**config.mk**
```make
export PLATFORM = ihp-sg13g2
export DESIGN_NAME = fifo_read_ctrl
export DESIGN_NICKNAME = d
export VERILOG_FILES = /design/src/rtl/fifo_pkg.sv /design/src/rtl/fifo_read_ctrl_gray_to_bin.sv /design/src/rtl/fifo_read_ctrl.sv
export SDC_FILE = /design/constraint.sdc
export NUM_CORES = 1
export LEC_CHECK = 0
export ABC_AREA = 1
export BUFFER_PORTS_ARGS = -buffer_cell sg13g2_buf_2
export CAP_MARGIN = 20
export CORE_MARGIN = 25
export CORE_UTILIZATION = 30
export CTS_CLUSTER_DIAMETER = 200
export CTS_CLUSTER_SIZE = 5
export DETAILED_ROUTE_END_ITERATION = 12
export SYNTH_ARGS = -nofsm -noshare
export SYNTH_HDL_FRONTEND = slang
export SYNTH_SLANG_ARGS = --single-unit
```
**constraint.sdc**
```tcl
create_clock -name i_clk -period 1.4 [get_ports i_clk]
set_clock_uncertainty 0.05 [all_clocks]
set_input_delay 0.28 -clock i_clk [delete_from_list [all_inputs] [get_ports i_clk]]
set_output_delay 0.28 -clock i_clk [all_outputs]
set_load 0.02 [all_outputs]
```
**src/rtl/fifo_pkg.sv**
```systemverilog
// Shared pointer helpers for the async FIFO read and write controllers.
// Gray/binary conversions work on any width up to 32 bits; callers truncate.
package fifo_pkg;

  localparam int FIFO_ADDR_WIDTH = 4;
  localparam int PTR_WIDTH       = FIFO_ADDR_WIDTH + 1;

  function automatic logic [31:0] bin2gray(
    input logic [31:0] b
  );
    return b ^ (b >> 1);
  endfunction

  // Upper bits of g must be zero so the prefix XOR starts clean.
  function automatic logic [31:0] gray2bin(
    input logic [31:0] g
  );
    logic [31:0] b;
    b = '0;
    b[31] = g[31];
    for (int i = 30; i >= 0; i--) begin
      b[i] = b[i+1] ^ g[i];
    end
    return b;
  endfunction

endpackage

```
**src/rtl/fifo_read_ctrl_gray_to_bin.sv**
```systemverilog
// Combinational Gray-to-binary decoder: each binary bit is the XOR
// of all Gray bits at or above its position.
module gray_to_bin #(
  parameter int W = 5
) (
  input  logic [W-1:0] i_gray,
  output logic [W-1:0] o_bin
);

  for (genvar i = 0; i < W; i++) begin : g_bit
    assign o_bin[i] = ^i_gray[W-1:i];
  end

endmodule

```
**src/rtl/fifo_read_ctrl.sv**
```systemverilog
// Read-side pointer/flag controller for the async FIFO.
// Every output comes straight from a flop; the Gray pointer feeds a CDC sync.
module fifo_read_ctrl
  import fifo_pkg::*;
#(
  parameter int ADDR_WIDTH = FIFO_ADDR_WIDTH
) (
  input  logic                  i_clk,
  input  logic                  i_rst,
  input  logic                  i_rd_en,
  input  logic [ADDR_WIDTH:0]   i_wr_ptr_gray,
  output logic [ADDR_WIDTH-1:0] o_rd_addr,
  output logic [ADDR_WIDTH:0]   o_rd_ptr_gray,
  output logic                  o_rd_ack,
  output logic                  o_empty,
  output logic [ADDR_WIDTH:0]   o_level,
  output logic                  o_underflow
);

  localparam int PW = ADDR_WIDTH + 1;

  logic [PW-1:0] rd_ptr_q, rd_ptr_d;
  logic [PW-1:0] rd_gray_q, rd_gray_d;
  logic [PW-1:0] level_q, level_d;
  logic          empty_q, empty_d;
  logic          ack_q, ack_d;
  logic          uflow_q, uflow_d;
  logic [PW-1:0] wr_bin;
  logic          accept;

  gray_to_bin #(
    .W (PW)
  ) u_wr_g2b (
    .i_gray (i_wr_ptr_gray),
    .o_bin  (wr_bin)
  );

  assign accept = i_rd_en & ~empty_q;

  // Flags are computed from the post-accept pointer so the last read
  // raises empty on the same edge.
  always_comb begin
    rd_ptr_d  = rd_ptr_q + PW'(accept);
    rd_gray_d = PW'(bin2gray(32'(rd_ptr_d)));
    empty_d   = (rd_gray_d == i_wr_ptr_gray);
    level_d   = wr_bin - rd_ptr_d;
    ack_d     = accept;
    uflow_d   = uflow_q | (i_rd_en & empty_q);
  end

  always_ff @(posedge i_clk) begin
    if (i_rst) begin
      rd_ptr_q  <= '0;
      rd_gray_q <= '0;
      level_q   <= '0;
      empty_q   <= 1'b1;
      ack_q     <= 1'b0;
      uflow_q   <= 1'b0;
    end else begin
      rd_ptr_q  <= rd_ptr_d;
      rd_gray_q <= rd_gray_d;
      level_q   <= level_d;
      empty_q   <= empty_d;
      ack_q     <= ack_d;
      uflow_q   <= uflow_d;
    end
  end

  assign o_rd_addr     = rd_ptr_q[ADDR_WIDTH-1:0];
  assign o_rd_ptr_gray = rd_gray_q;
  assign o_rd_ack      = ack_q;
  assign o_empty       = empty_q;
  assign o_level       = level_q;
  assign o_underflow   = uflow_q;

endmodule
```
==> results of run 1 <==
==> worst max-delay path, stage by stage, from the launching register on <==
cell and delay, ns:
dfrbpq_2 0.20, inv_4 0.02, nand3_1 0.13, nand3b_1 0.17, nand2b_2 0.15, xor2_1 0.12, xnor2_1 0.17, nand3_1 0.11
o21ai_1 0.11
==> synth_stat cells (all sizes together) <==
master / number
a21o: 1
a21oi: 8
and2: 2
buf: 1
dfrbpq: 17
inv: 11
nand2: 16
nand2b: 6
nand3: 9
nand3b: 1
nor2: 13
nor2b: 2
o21ai: 3
tiehi: 1
xnor2: 11
xor2: 2
==> area by class of cell <==
class	instances	area, sq um	share of cell area, %
flip-flops and latches	17	836	36.8
tie cells	17	123	5.42
clock buffers	5	72.6	3.19
inverters	11	70.8	3.11
repair buffers	51	414	18.2
clock inverters	3	16.3	0.718
multi-input cells	74	742	32.6
==> how the worst max path moves through the flow <==
stage,startpoint,end,slack (ns),cells after the start
after detailed placement,i_rd_en,o_empty$_SDFF_PP1_,-0.12,8
after global routing,o_empty$_SDFF_PP1_,o_empty$_SDFF_PP1_,-0.1,8
final,o_empty$_SDFF_PP1_,o_empty$_SDFF_PP1_,0.04,8
after global placement,i_rd_en,o_empty$_SDFF_PP1_,-0.09,8
after CTS,rd_ptr_q[0]$_SDFF_PP0_,o_empty$_SDFF_PP1_,0.004,7
after floorplan,i_rd_en,o_level[4]$_SDFF_PP0_,0.11,9
==> routing by layer <==
metal,GRT usage [%],vias to the layer above
Metal2,7.24,321
Metal4,0,0
Metal5,0,-
Metal1,-,468
Metal3,4.78,8
==> power by group <==
group / switching (uW) / internal [uW]
clock network: 117 / 137
registers: 6.38 / 692
logic: 88.5 / 62.9
==> per-stage QoR <==
step | total power [uW] | setup slack (ns) | area (sq um) | utilization [%]
6_report | 1100 | 0.0432 | 2280 | 43.1
5_1_grt | 1160 | -0.0996 | 2280 | 43.1
4_1_cts | 1120 | 0.00398 | 2220 | 42.2
3_5_place_dp | 854 | -0.120 | 2110 | 40.0
3_3_place_gp | 849 | -0.0947 | 2110 | 40.0
2_1_floorplan | 796 | 0.110 | 1760 | -
==> cell families after synthesis <==
family          after synthesis  synth area share, %
compound gates               12                 7.16
xor+xnor                     13                 11.5
buf+inv                      12                 4.63
flops                        17                 50.6
other cells                   1                0.441
simple gates                 49                 25.8
==> registers in the layout, summed over array words and instances (netlist names) <==
| name | cells |
|---|---|
| o_empty | 1 |
| o_level | 5 |
| rd_ptr_q | 5 |
| o_rd_ptr_gray | 4 |
| o_rd_ack | 1 |
| o_underflow | 1 |
==> placed cells by master, fill, tap and decap left out, drive strengths merged <==
cell | synthesis | layout
buf | 1 | 56
tiehi | 1 | 17
dfrbpq | 17 | 17
nand2 | 16 | 16
inv | 11 | 14
nor2 | 13 | 13
xnor2 | 11 | 11
nand3 | 9 | 9
a21oi | 8 | 8
nand2b | 6 | 6
o21ai | 3 | 3
nor2b | 2 | 2
xor2 | 2 | 2
and2 | 2 | 2
a21o | 1 | 1
nand3b | 1 | 1
==> timing repair <==
action / CTS / global route
pin swaps: 1 / 4
resized for setup: 1 / 5
cloned: 0 / 0
setup endpoints to repair: 1 / 4
setup buffers: 3 / 5
==> summary.md, run 1 <==
| Metric | Value |
|---|---|
| Period Utilization, post-route | `96.9%` |
| Hold Path Sink | `o_level[0]$_SDFF_PP0_` |
| Startpoint types | `flop` |
| Number of global-route vias before repair | `800` |
| Total track usage | `2.94%` |
| Final ANT Viol Nets | `0` |
| PD cells | `485 nW/um^2` |
| Worst Path Class, Setup | `reg2reg` |
| Starting DRC count in detailed routing | `15` |
| Status | `complete, no violations` |
| Final Hold Fails | `0` |
| Worst-Margin Slew | `0.206 ns` |
| # IOs | `25` |
| Number of max-fanout violations in the final report | `0` |
| # H-tree levels | `2` |
| Reg2reg end | `o_empty$_SDFF_PP1_` |
| Fin crit period | `1.36 ns` |
| Core area | `5270 sq um` |
| DIE AREA | `15400 sq um` |
| N_taps | `0` |
| Drt total wl | `3110 um` |
| Unrepaired setup endpoints after global routing | `true` |
| Fill cell count | `343` |
| Mapped Cells | `104` |
| Hold_buf cts | `0` |
| Starting density of the core | `31.2%` |
| Share of cells above drive strength 1 | `25.8%` |
| Maximum Capacitance Violations | `0` |
| Pin count of the biggest net entering global routing | `9` |
| Syn avg cell area | `15.8 sq um` |
| TritonCTS sink count | `17` |
| Crit Path Max Fanout | `3` |
| Register area share after synthesis | `50.6%` |
| Setup TNS | `0 ns` |
| Total grt overflow | `0` |
| Root buffer cell | `buf_4` |
| # diodes | `0` |
| Top layer in use | `Metal4` |
| Synth top area share | `50.6%` |
| Max-slew headroom | `91.8%` |
| Worst hold path startpoint | `i_rst` |
| Launching point of the worst reg2reg path | `o_empty$_SDFF_PP1_` |
| Clock Tree Buf Depth | `2` |
| WP data required | `1.40 ns` |
| Leakage | `0.195 uW` |
| Vias post-DR | `797` |
| Remaining DRCs | `0` |
| Row cnt | `19` |
| Worst Setup End Kind | `flop` |
| Yosys top cell by area | `dfrbpq_1` |
| TritonCTS buffer count | `5` |
| PortBufs | `24` |
| Final non-filler cell total | `178` |
| Synth cell types | `21` |
| Fmax | `737 MHz` |
| Area contributors post-synth | `dfrbpq_1 51%, xnor2_1 9.7%, nor2_1 5.7%` |
| CP Data Arrival Time | `1.36 ns` |
| Hold WS | `0.186 ns` |
| Clock transition at the registers of the reported paths | `0.04 ns` |
| Die height | `124 um` |
| Yosys warnings | `1` |
| Clock latency on the worst-skew pair | `0.18 ns` |
| R2R setup slack | `0.04 ns` |
| Placer Congestion | `0.506` |
| VDD IR max | `2.25 mV` |
| Post-Syn Area | `1650 sq um` |
| Metal3 wire len | `1380 um` |
| CTS tree | `built` |
| Routed length on Metal2 | `1680 um` |
| Placed insts | `162` |
| Wire length per cell | `17.5 um` |
| Register bit total from synthesis | `17` |
| Area Overhead vs Synth | `38.1%` |
| Global-route wire length before repair | `4890 um` |
| Hold depth | `2` |
| Fin. max-slew vios | `0` |
| Final #Nets | `185` |
| Worst hold path class | `in2reg` |
| Final setup viols | `0` |
| Metal4 wire len | `47 um` |
| Initial antenna violation count | `0` |
| First-pass DRT Iterations | `4` |
| Dpl hpwl | `2620 um` |
| Die span in x | `124 um` |
| Via-to-Cell Ratio | `4.48` |
| Worst R2R Path Depth | `8` |
Power figures use the tool's default switching activity.
==> run 2: changes to the inputs <==
CORE_UTILIZATION = 35   (was 30)
==> summary.md, run 2 (same netlist as run 1, synthesis figures left out) <==
| Metric | Value |
|---|---|
| Clock Tree Buf Depth | `2 (unchanged)` |
| Remaining DRCs | `0 (unchanged)` |
| Dpl hpwl | `2490 um (was 2620 um)` |
| Final ANT Viol Nets | `0 (unchanged)` |
| Max-slew headroom | `92.5% (was 91.8%)` |
| Placer Congestion | `0.518 (was 0.506)` |
| Worst hold path class | `in2reg (unchanged)` |
| TritonCTS buffer count | `5 (unchanged)` |
| Global-route wire length before repair | `4870 um (was 4890 um)` |
| Fmax | `728 MHz (was 737 MHz)` |
| PD cells | `465 nW/um^2 (was 485 nW/um^2)` |
| Metal4 wire len | `72 um (was 47 um)` |
| Final #Nets | `183 (was 185)` |
| Starting DRC count in detailed routing | `46 (was 15)` |
| Number of max-fanout violations in the final report | `0 (unchanged)` |
| TritonCTS sink count | `17 (unchanged)` |
| Starting density of the core | `37.6% (was 31.2%)` |
| CP Cell Sequence | `inv_4, nand3_1, nand3b_1, nand2b_2, buf_1, nand2_2, xnor2_1, nand3_1, nand2_1, nand2_1, nor2b_1 (was inv_4, nand3_1, nand3b_1, nand2b_2, xor2_1, xnor2_1, nand3_1, o21ai_1)` |
| Clock latency on the worst-skew pair | `0.19 ns (was 0.18 ns)` |
| Final setup viols | `0 (unchanged)` |
| Setup TNS | `0 ns (unchanged)` |
| Routed length on Metal2 | `1570 um (was 1680 um)` |
| Worst Setup End Kind | `flop (unchanged)` |
| DIE AREA | `14100 sq um (was 15400 sq um)` |
| Unrepaired setup endpoints after global routing | `true (unchanged)` |
| Wire length per cell | `17.2 um (was 17.5 um)` |
| Vias post-DR | `772 (was 797)` |
| # IOs | `25 (unchanged)` |
| Die height | `119 um (was 124 um)` |
| Initial antenna violation count | `0 (unchanged)` |
| Clock transition at the registers of the reported paths | `0.06 ns (was 0.04 ns)` |
| VDD IR max | `2.73 mV (was 2.25 mV)` |
| Final non-filler cell total | `176 (was 178)` |
| Number of global-route vias before repair | `838 (was 800)` |
| Fin crit period | `1.37 ns (was 1.36 ns)` |
| Fin. max-slew vios | `0 (unchanged)` |
| Worst Path Class, Setup | `reg2reg (unchanged)` |
| Via-to-Cell Ratio | `4.39 (was 4.48)` |
| Row cnt | `17 (was 19)` |
| Slowest cell on crit path | `dfrbpq_2 (unchanged)` |
| Total track usage | `3.30% (was 2.94%)` |
| Hold_buf cts | `0 (unchanged)` |
| Status | `complete, no violations (unchanged)` |
| Commonest non-fill, non-tap cell in the layout | `buf_2 (was buf_1)` |
| Die span in x | `119 um (was 124 um)` |
| Placed insts | `162 (unchanged)` |
| N_taps | `0 (unchanged)` |
| Crit-path max cell delay | `0.21 ns (was 0.20 ns)` |
| Total grt overflow | `0 (unchanged)` |
| Leakage | `0.142 uW (was 0.195 uW)` |
| Core area | `4380 sq um (was 5270 sq um)` |
| Area Overhead vs Synth | `34.8% (was 38.1%)` |
| Share of cells above drive strength 1 | `23.9% (was 25.8%)` |
| CP Data Arrival Time | `1.41 ns (was 1.36 ns)` |
| # diodes | `0 (unchanged)` |
| Crit Path Max Fanout | `4 (was 3)` |
| Period Utilization, post-route | `98.1% (was 96.9%)` |
| PortBufs | `24 (unchanged)` |
| Worst-Margin Slew | `0.187 ns (was 0.206 ns)` |
| Metal3 wire len | `1400 um (was 1380 um)` |
| Power consumption | `1030 uW (was 1100 uW)` |
| Drt total wl | `3040 um (was 3110 um)` |
| Multi-input logic area | `731 sq um (was 742 sq um)` |
| Pin count of the biggest net entering global routing | `9 (unchanged)` |
| Fill cell count | `277 (was 343)` |
| # H-tree levels | `2 (unchanged)` |
| Startpoint types | `flop (unchanged)` |
| First-pass DRT Iterations | `4 (unchanged)` |
| WP data required | `1.43 ns (was 1.40 ns)` |
| Final Hold Fails | `0 (unchanged)` |
| CTS tree | `built (unchanged)` |
| Register area | `836 sq um (unchanged)` |
| Most frequent cells in the layout | `29 x buf_2, 25 x buf_1, 17 x tiehi, 15 x dfrbpq_1, 13 x nor2_1 (was 27 x buf_1, 24 x buf_2, 17 x tiehi, 15 x dfrbpq_1, 12 x nor2_1)` |
| Maximum Capacitance Violations | `0 (unchanged)` |
| Root buffer cell | `buf_2 (was buf_4)` |
## run 2: cell count changes in the layout (fill, tap and decap cells not counted), sizes merged
cell	previous run	this run
buf	56	54
## run 2: routing by layer
layer	part of all wire [%]	vias to the layer above	track usage, %
Metal4	2.4	0	0
Metal3	46	10	5.74
Metal2	52	297	7.68
Metal1	-	465	-
Metal5	0	-	0
## run 2: timing repair
action	CTS	global route
pin swaps	4	5
endpoints found under the hold margin	0	0
endpoints found under the setup margin	2	4
setup buffers	4	2
gates resized for setup	1	1
## run 2: path summary, 6_finish.rpt
| kind | from | to | slack [ns] | cells after the start |
|---|---|---|---|---|
| max reg2reg | o_empty$_SDFF_PP1_ | o_level[4]$_SDFF_PP0_ | 0.03 | 11 |
| min | i_rst | o_level[0]$_SDFF_PP0_ | 0.19 | 2 |
| max | o_empty$_SDFF_PP1_ | o_level[4]$_SDFF_PP0_ | 0.03 | 11 |
| min reg2reg | o_underflow$_SDFF_PP0_ | o_underflow$_SDFF_PP0_ | 0.24 | 2 |
## run 2: critical path: cells and delay by family, from the launching register on
| family | cells | cell delay [ns] |
|---|---|---|
| buffers and inverters | 2 | 0.11 |
| DFF | 1 | 0.21 |
| and+or+nand+nor | 8 | 0.80 |
| xor gates and xnor gates | 1 | 0.11 |
## run 2: cell type report
class	instances	area share (%)
clock buffer	5	2.04
clock inverter	3	0.735
inverter	11	3.10
multi-input combinational	74	32.9
sequential	17	37.7
tie	17	5.56
timing repair buffer	49	18.0
## run 2: per-stage QoR
step                hold slack, ns  setup WS [ns]  utilization (%)  cell area, sq um
floorplan                    0.272          0.110                -              1760
global placement             0.227        -0.0963             48.2              2110
detailed placement           0.224         -0.129             48.2              2110
CTS                          0.172     -0.0000349             50.3              2200
global route                 0.151         -0.128             50.7              2220
finish                       0.185         0.0266             50.7              2220
## run 2: power breakdown
group          switching, uW  total [uW]  internal, uW
clock                    111         189          77.3
combinational           86.6         149          62.3
sequential              6.46         695           689
total                    204        1030           829
==> run 3: changes to the inputs <==
--- a/config.mk
+++ b/config.mk
@@ -9,7 +9,7 @@
 export BUFFER_PORTS_ARGS = -buffer_cell sg13g2_buf_2
 export CAP_MARGIN = 20
-export CORE_MARGIN = 25
+export CORE_MARGIN = 20
 export CORE_UTILIZATION = 35
-export CTS_CLUSTER_DIAMETER = 200
+export CTS_CLUSTER_DIAMETER = 50
 export CTS_CLUSTER_SIZE = 5
 export DETAILED_ROUTE_END_ITERATION = 12
--- a/constraint.sdc
+++ b/constraint.sdc
@@ -3,3 +3,3 @@
 set_input_delay 0.28 -clock i_clk [delete_from_list [all_inputs] [get_ports i_clk]]
 set_output_delay 0.28 -clock i_clk [all_outputs]
-set_load 0.02 [all_outputs]
+set_load 0.005 [all_outputs]
==> summary.md, run 3 (same netlist as run 1, synthesis figures left out) <==
| Metric | Value |
|---|---|
| Maximum Capacitance Violations | `0 (unchanged)` |
| Placer Congestion | `0.524 (was 0.518)` |
| Number of max-fanout violations in the final report | `0 (unchanged)` |
| Die height | `109 um (was 119 um)` |
| Row cnt | `17 (unchanged)` |
| TritonCTS sink count | `17 (unchanged)` |
| Cell family with most CP delay | `simple AND/OR/NAND/NOR gates (unchanged)` |
| End-of-flow core utilization | `51.8% (was 50.7%)` |
| Area Overhead vs Synth | `37.7% (was 34.8%)` |
| Starting density of the core | `37.6% (unchanged)` |
| Total track usage | `3.60% (was 3.30%)` |
| VDD IR max | `1.72 mV (was 2.73 mV)` |
| Fin. max-slew vios | `0 (unchanged)` |
| Total grt overflow | `0 (unchanged)` |
| Final Hold Fails | `0 (unchanged)` |
| Initial antenna violation count | `0 (unchanged)` |
| # diodes | `0 (unchanged)` |
| Fin crit period | `1.36 ns (was 1.37 ns)` |
| CP Cell Sequence | `inv_4, nand3_1, nand3b_1, nand2b_2, xor2_1, xnor2_1, nand3_1, o21ai_1 (was inv_4, nand3_1, nand3b_1, nand2b_2, buf_1, nand2_2, xnor2_1, nand3_1, nand2_1, nand2_1, nor2b_1)` |
| Period Utilization, post-route | `97.4% (was 98.1%)` |
| Metal4 wire len | `22 um (was 72 um)` |
| CTS tree | `built (unchanged)` |
| Dpl hpwl | `2310 um (was 2490 um)` |
| Startpoint types | `flop (unchanged)` |
| Fill cell count | `280 (was 277)` |
| CP Data Arrival Time | `1.37 ns (was 1.41 ns)` |
| Worst Setup End Kind | `flop (unchanged)` |
| Worst Path Class, Setup | `reg2reg (unchanged)` |
| Fmax | `733 MHz (was 728 MHz)` |
| PortBufs | `24 (unchanged)` |
| Pin count of the biggest net entering global routing | `9 (unchanged)` |
| Final setup viols | `0 (unchanged)` |
| Max-slew headroom | `92.7% (was 92.5%)` |
| Via-to-Cell Ratio | `4.51 (was 4.39)` |
| Clock transition at the registers of the reported paths | `0.06 ns (about the same)` |
| Drt total wl | `2830 um (was 3040 um)` |
| Crit-path max cell delay | `0.20 ns (was 0.21 ns)` |
| Leakage | `0.138 uW (was 0.142 uW)` |
| DIE AREA | `11800 sq um (was 14100 sq um)` |
| Die span in x | `109 um (was 119 um)` |
| Buf/Inv on CP | `1 (was 2)` |
| Core area | `4380 sq um (unchanged)` |
| Remaining DRCs | `0 (unchanged)` |
| Global-route wire length before repair | `4720 um (was 4870 um)` |
| Unrepaired setup endpoints after global routing | `true (unchanged)` |
| Clock Tree Buf Depth | `2 (unchanged)` |
| Slowest cell on crit path | `dfrbpq_2 (unchanged)` |
| Status | `complete, no violations (unchanged)` |
| Most common cell on crit path | `nand3_1` |
| Final #Nets | `187 (was 183)` |
| Final ANT Viol Nets | `0 (unchanged)` |
| WP data required | `1.41 ns (was 1.43 ns)` |
| Root buffer cell | `buf_2 (unchanged)` |
| Most frequent cells in the layout | `29 x buf_2, 29 x buf_1, 17 x tiehi, 15 x dfrbpq_1, 12 x nor2_1 (was 29 x buf_2, 25 x buf_1, 17 x tiehi, 15 x dfrbpq_1, 13 x nor2_1)` |
| TritonCTS buffer count | `5 (unchanged)` |
| Worst-Margin Slew | `0.182 ns (was 0.187 ns)` |
| Metal3 wire len | `1290 um (was 1400 um)` |
| # IOs | `25 (unchanged)` |
| Starting DRC count in detailed routing | `24 (was 46)` |
| Share of cells above drive strength 1 | `26.1% (was 23.9%)` |
| Worst hold path class | `in2reg (unchanged)` |
| Wire length per cell | `15.7 um (was 17.2 um)` |
| First-pass DRT Iterations | `4 (unchanged)` |
| N_taps | `0 (unchanged)` |
| Number of global-route vias before repair | `833 (was 838)` |
| PD cells | `447 nW/um^2 (was 465 nW/um^2)` |
| Vias post-DR | `812 (was 772)` |
| Routed length on Metal2 | `1510 um (was 1570 um)` |
| Clock latency on the worst-skew pair | `0.18 ns (was 0.19 ns)` |
| Hold_buf cts | `0 (unchanged)` |
| Power consumption | `1010 uW (was 1030 uW)` |
| Crit Path Max Fanout | `3 (was 4)` |
| # H-tree levels | `2 (unchanged)` |
[run 3: cell types whose count changed in the layout (fill, tap and decap cells not counted)]
cell / previous run / this run
nor2_2: 0 / 1
inv_1: 11 / 10
nand2_1: 11 / 9
inv_2: 2 / 3
nand2_2: 5 / 7
a21oi_1: 7 / 6
a21oi_2: 1 / 2
buf_1: 25 / 29
nor2_1: 13 / 12
[run 3: area by class of cell]
| class | count | area (sq um) | share of cell area [%] |
|---|---|---|---|
| Timing Repair Buffer | 53 | 428 | 18.9 |
| Sequential cell | 17 | 836 | 36.9 |
| Clock inverter | 3 | 16.3 | 0.720 |
| Clock buffer | 5 | 45.4 | 2.00 |
| Inverter | 11 | 70.8 | 3.12 |
| Tie cell | 17 | 123 | 5.44 |
| Multi-Input combinational cell | 74 | 748 | 33.0 |
[run 3: what timing repair did]
action                     in CTS  in global routing
pin swaps                       1                 11
setup buffers                   2                  8
resized for setup               0                  7
setup endpoints to repair       1                  4
[run 3: layer usage]
layer	up-vias	part of all wire, %	track usage (%)
Metal3	6	46	6.30
Metal2	331	53	8.33
Metal4	0	0.78	0
Metal1	475	-	-
Metal5	-	0	0
[run 3: final timing paths]
path                                             start                endpoint  slack, ns  cells after the start
worst max-delay path                o_empty$_SDFF_PP1_      o_empty$_SDFF_PP1_       0.04                      8
worst min-delay path                             i_rst   o_level[0]$_SDFF_PP0_       0.19                      2
worst max register to register      o_empty$_SDFF_PP1_      o_empty$_SDFF_PP1_       0.04                      8
worst min register to register  o_underflow$_SDFF_PP0_  o_underflow$_SDFF_PP0_       0.25                      2
[run 3: where the power goes]
group	total, uW	switching [uW]	internal (uW)
clock network	183	106	77.2
registers	696	6.25	689
logic	135	71.6	63.8
total	1010	183	830
[run 3: per-stage QoR]
stage | TNS (ns) | instances | cell area, sq um | hold slack (ns) | setup WS [ns]
after floorplan | 0 | 120 | 1760 | 0.219 | 0.117
after global placement | -0.180 | 162 | 2110 | 0.227 | -0.103
after detailed placement | -0.278 | 162 | 2110 | 0.227 | -0.115
after CTS | 0 | 172 | 2190 | 0.182 | 0.00351
after global routing | -0.299 | 180 | 2270 | 0.166 | -0.108
final | 0 | 180 | 2270 | 0.191 | 0.0362
[run 3: worst reg2reg max path, stage by stage, from the launching register on]
cell	delay, ns
dfrbpq_2	0.20
inv_4	0.02
nand3_1	0.13
nand3b_1	0.17
nand2b_2	0.15
xor2_1	0.12
xnor2_1	0.16
nand3_1	0.11
o21ai_1	0.12
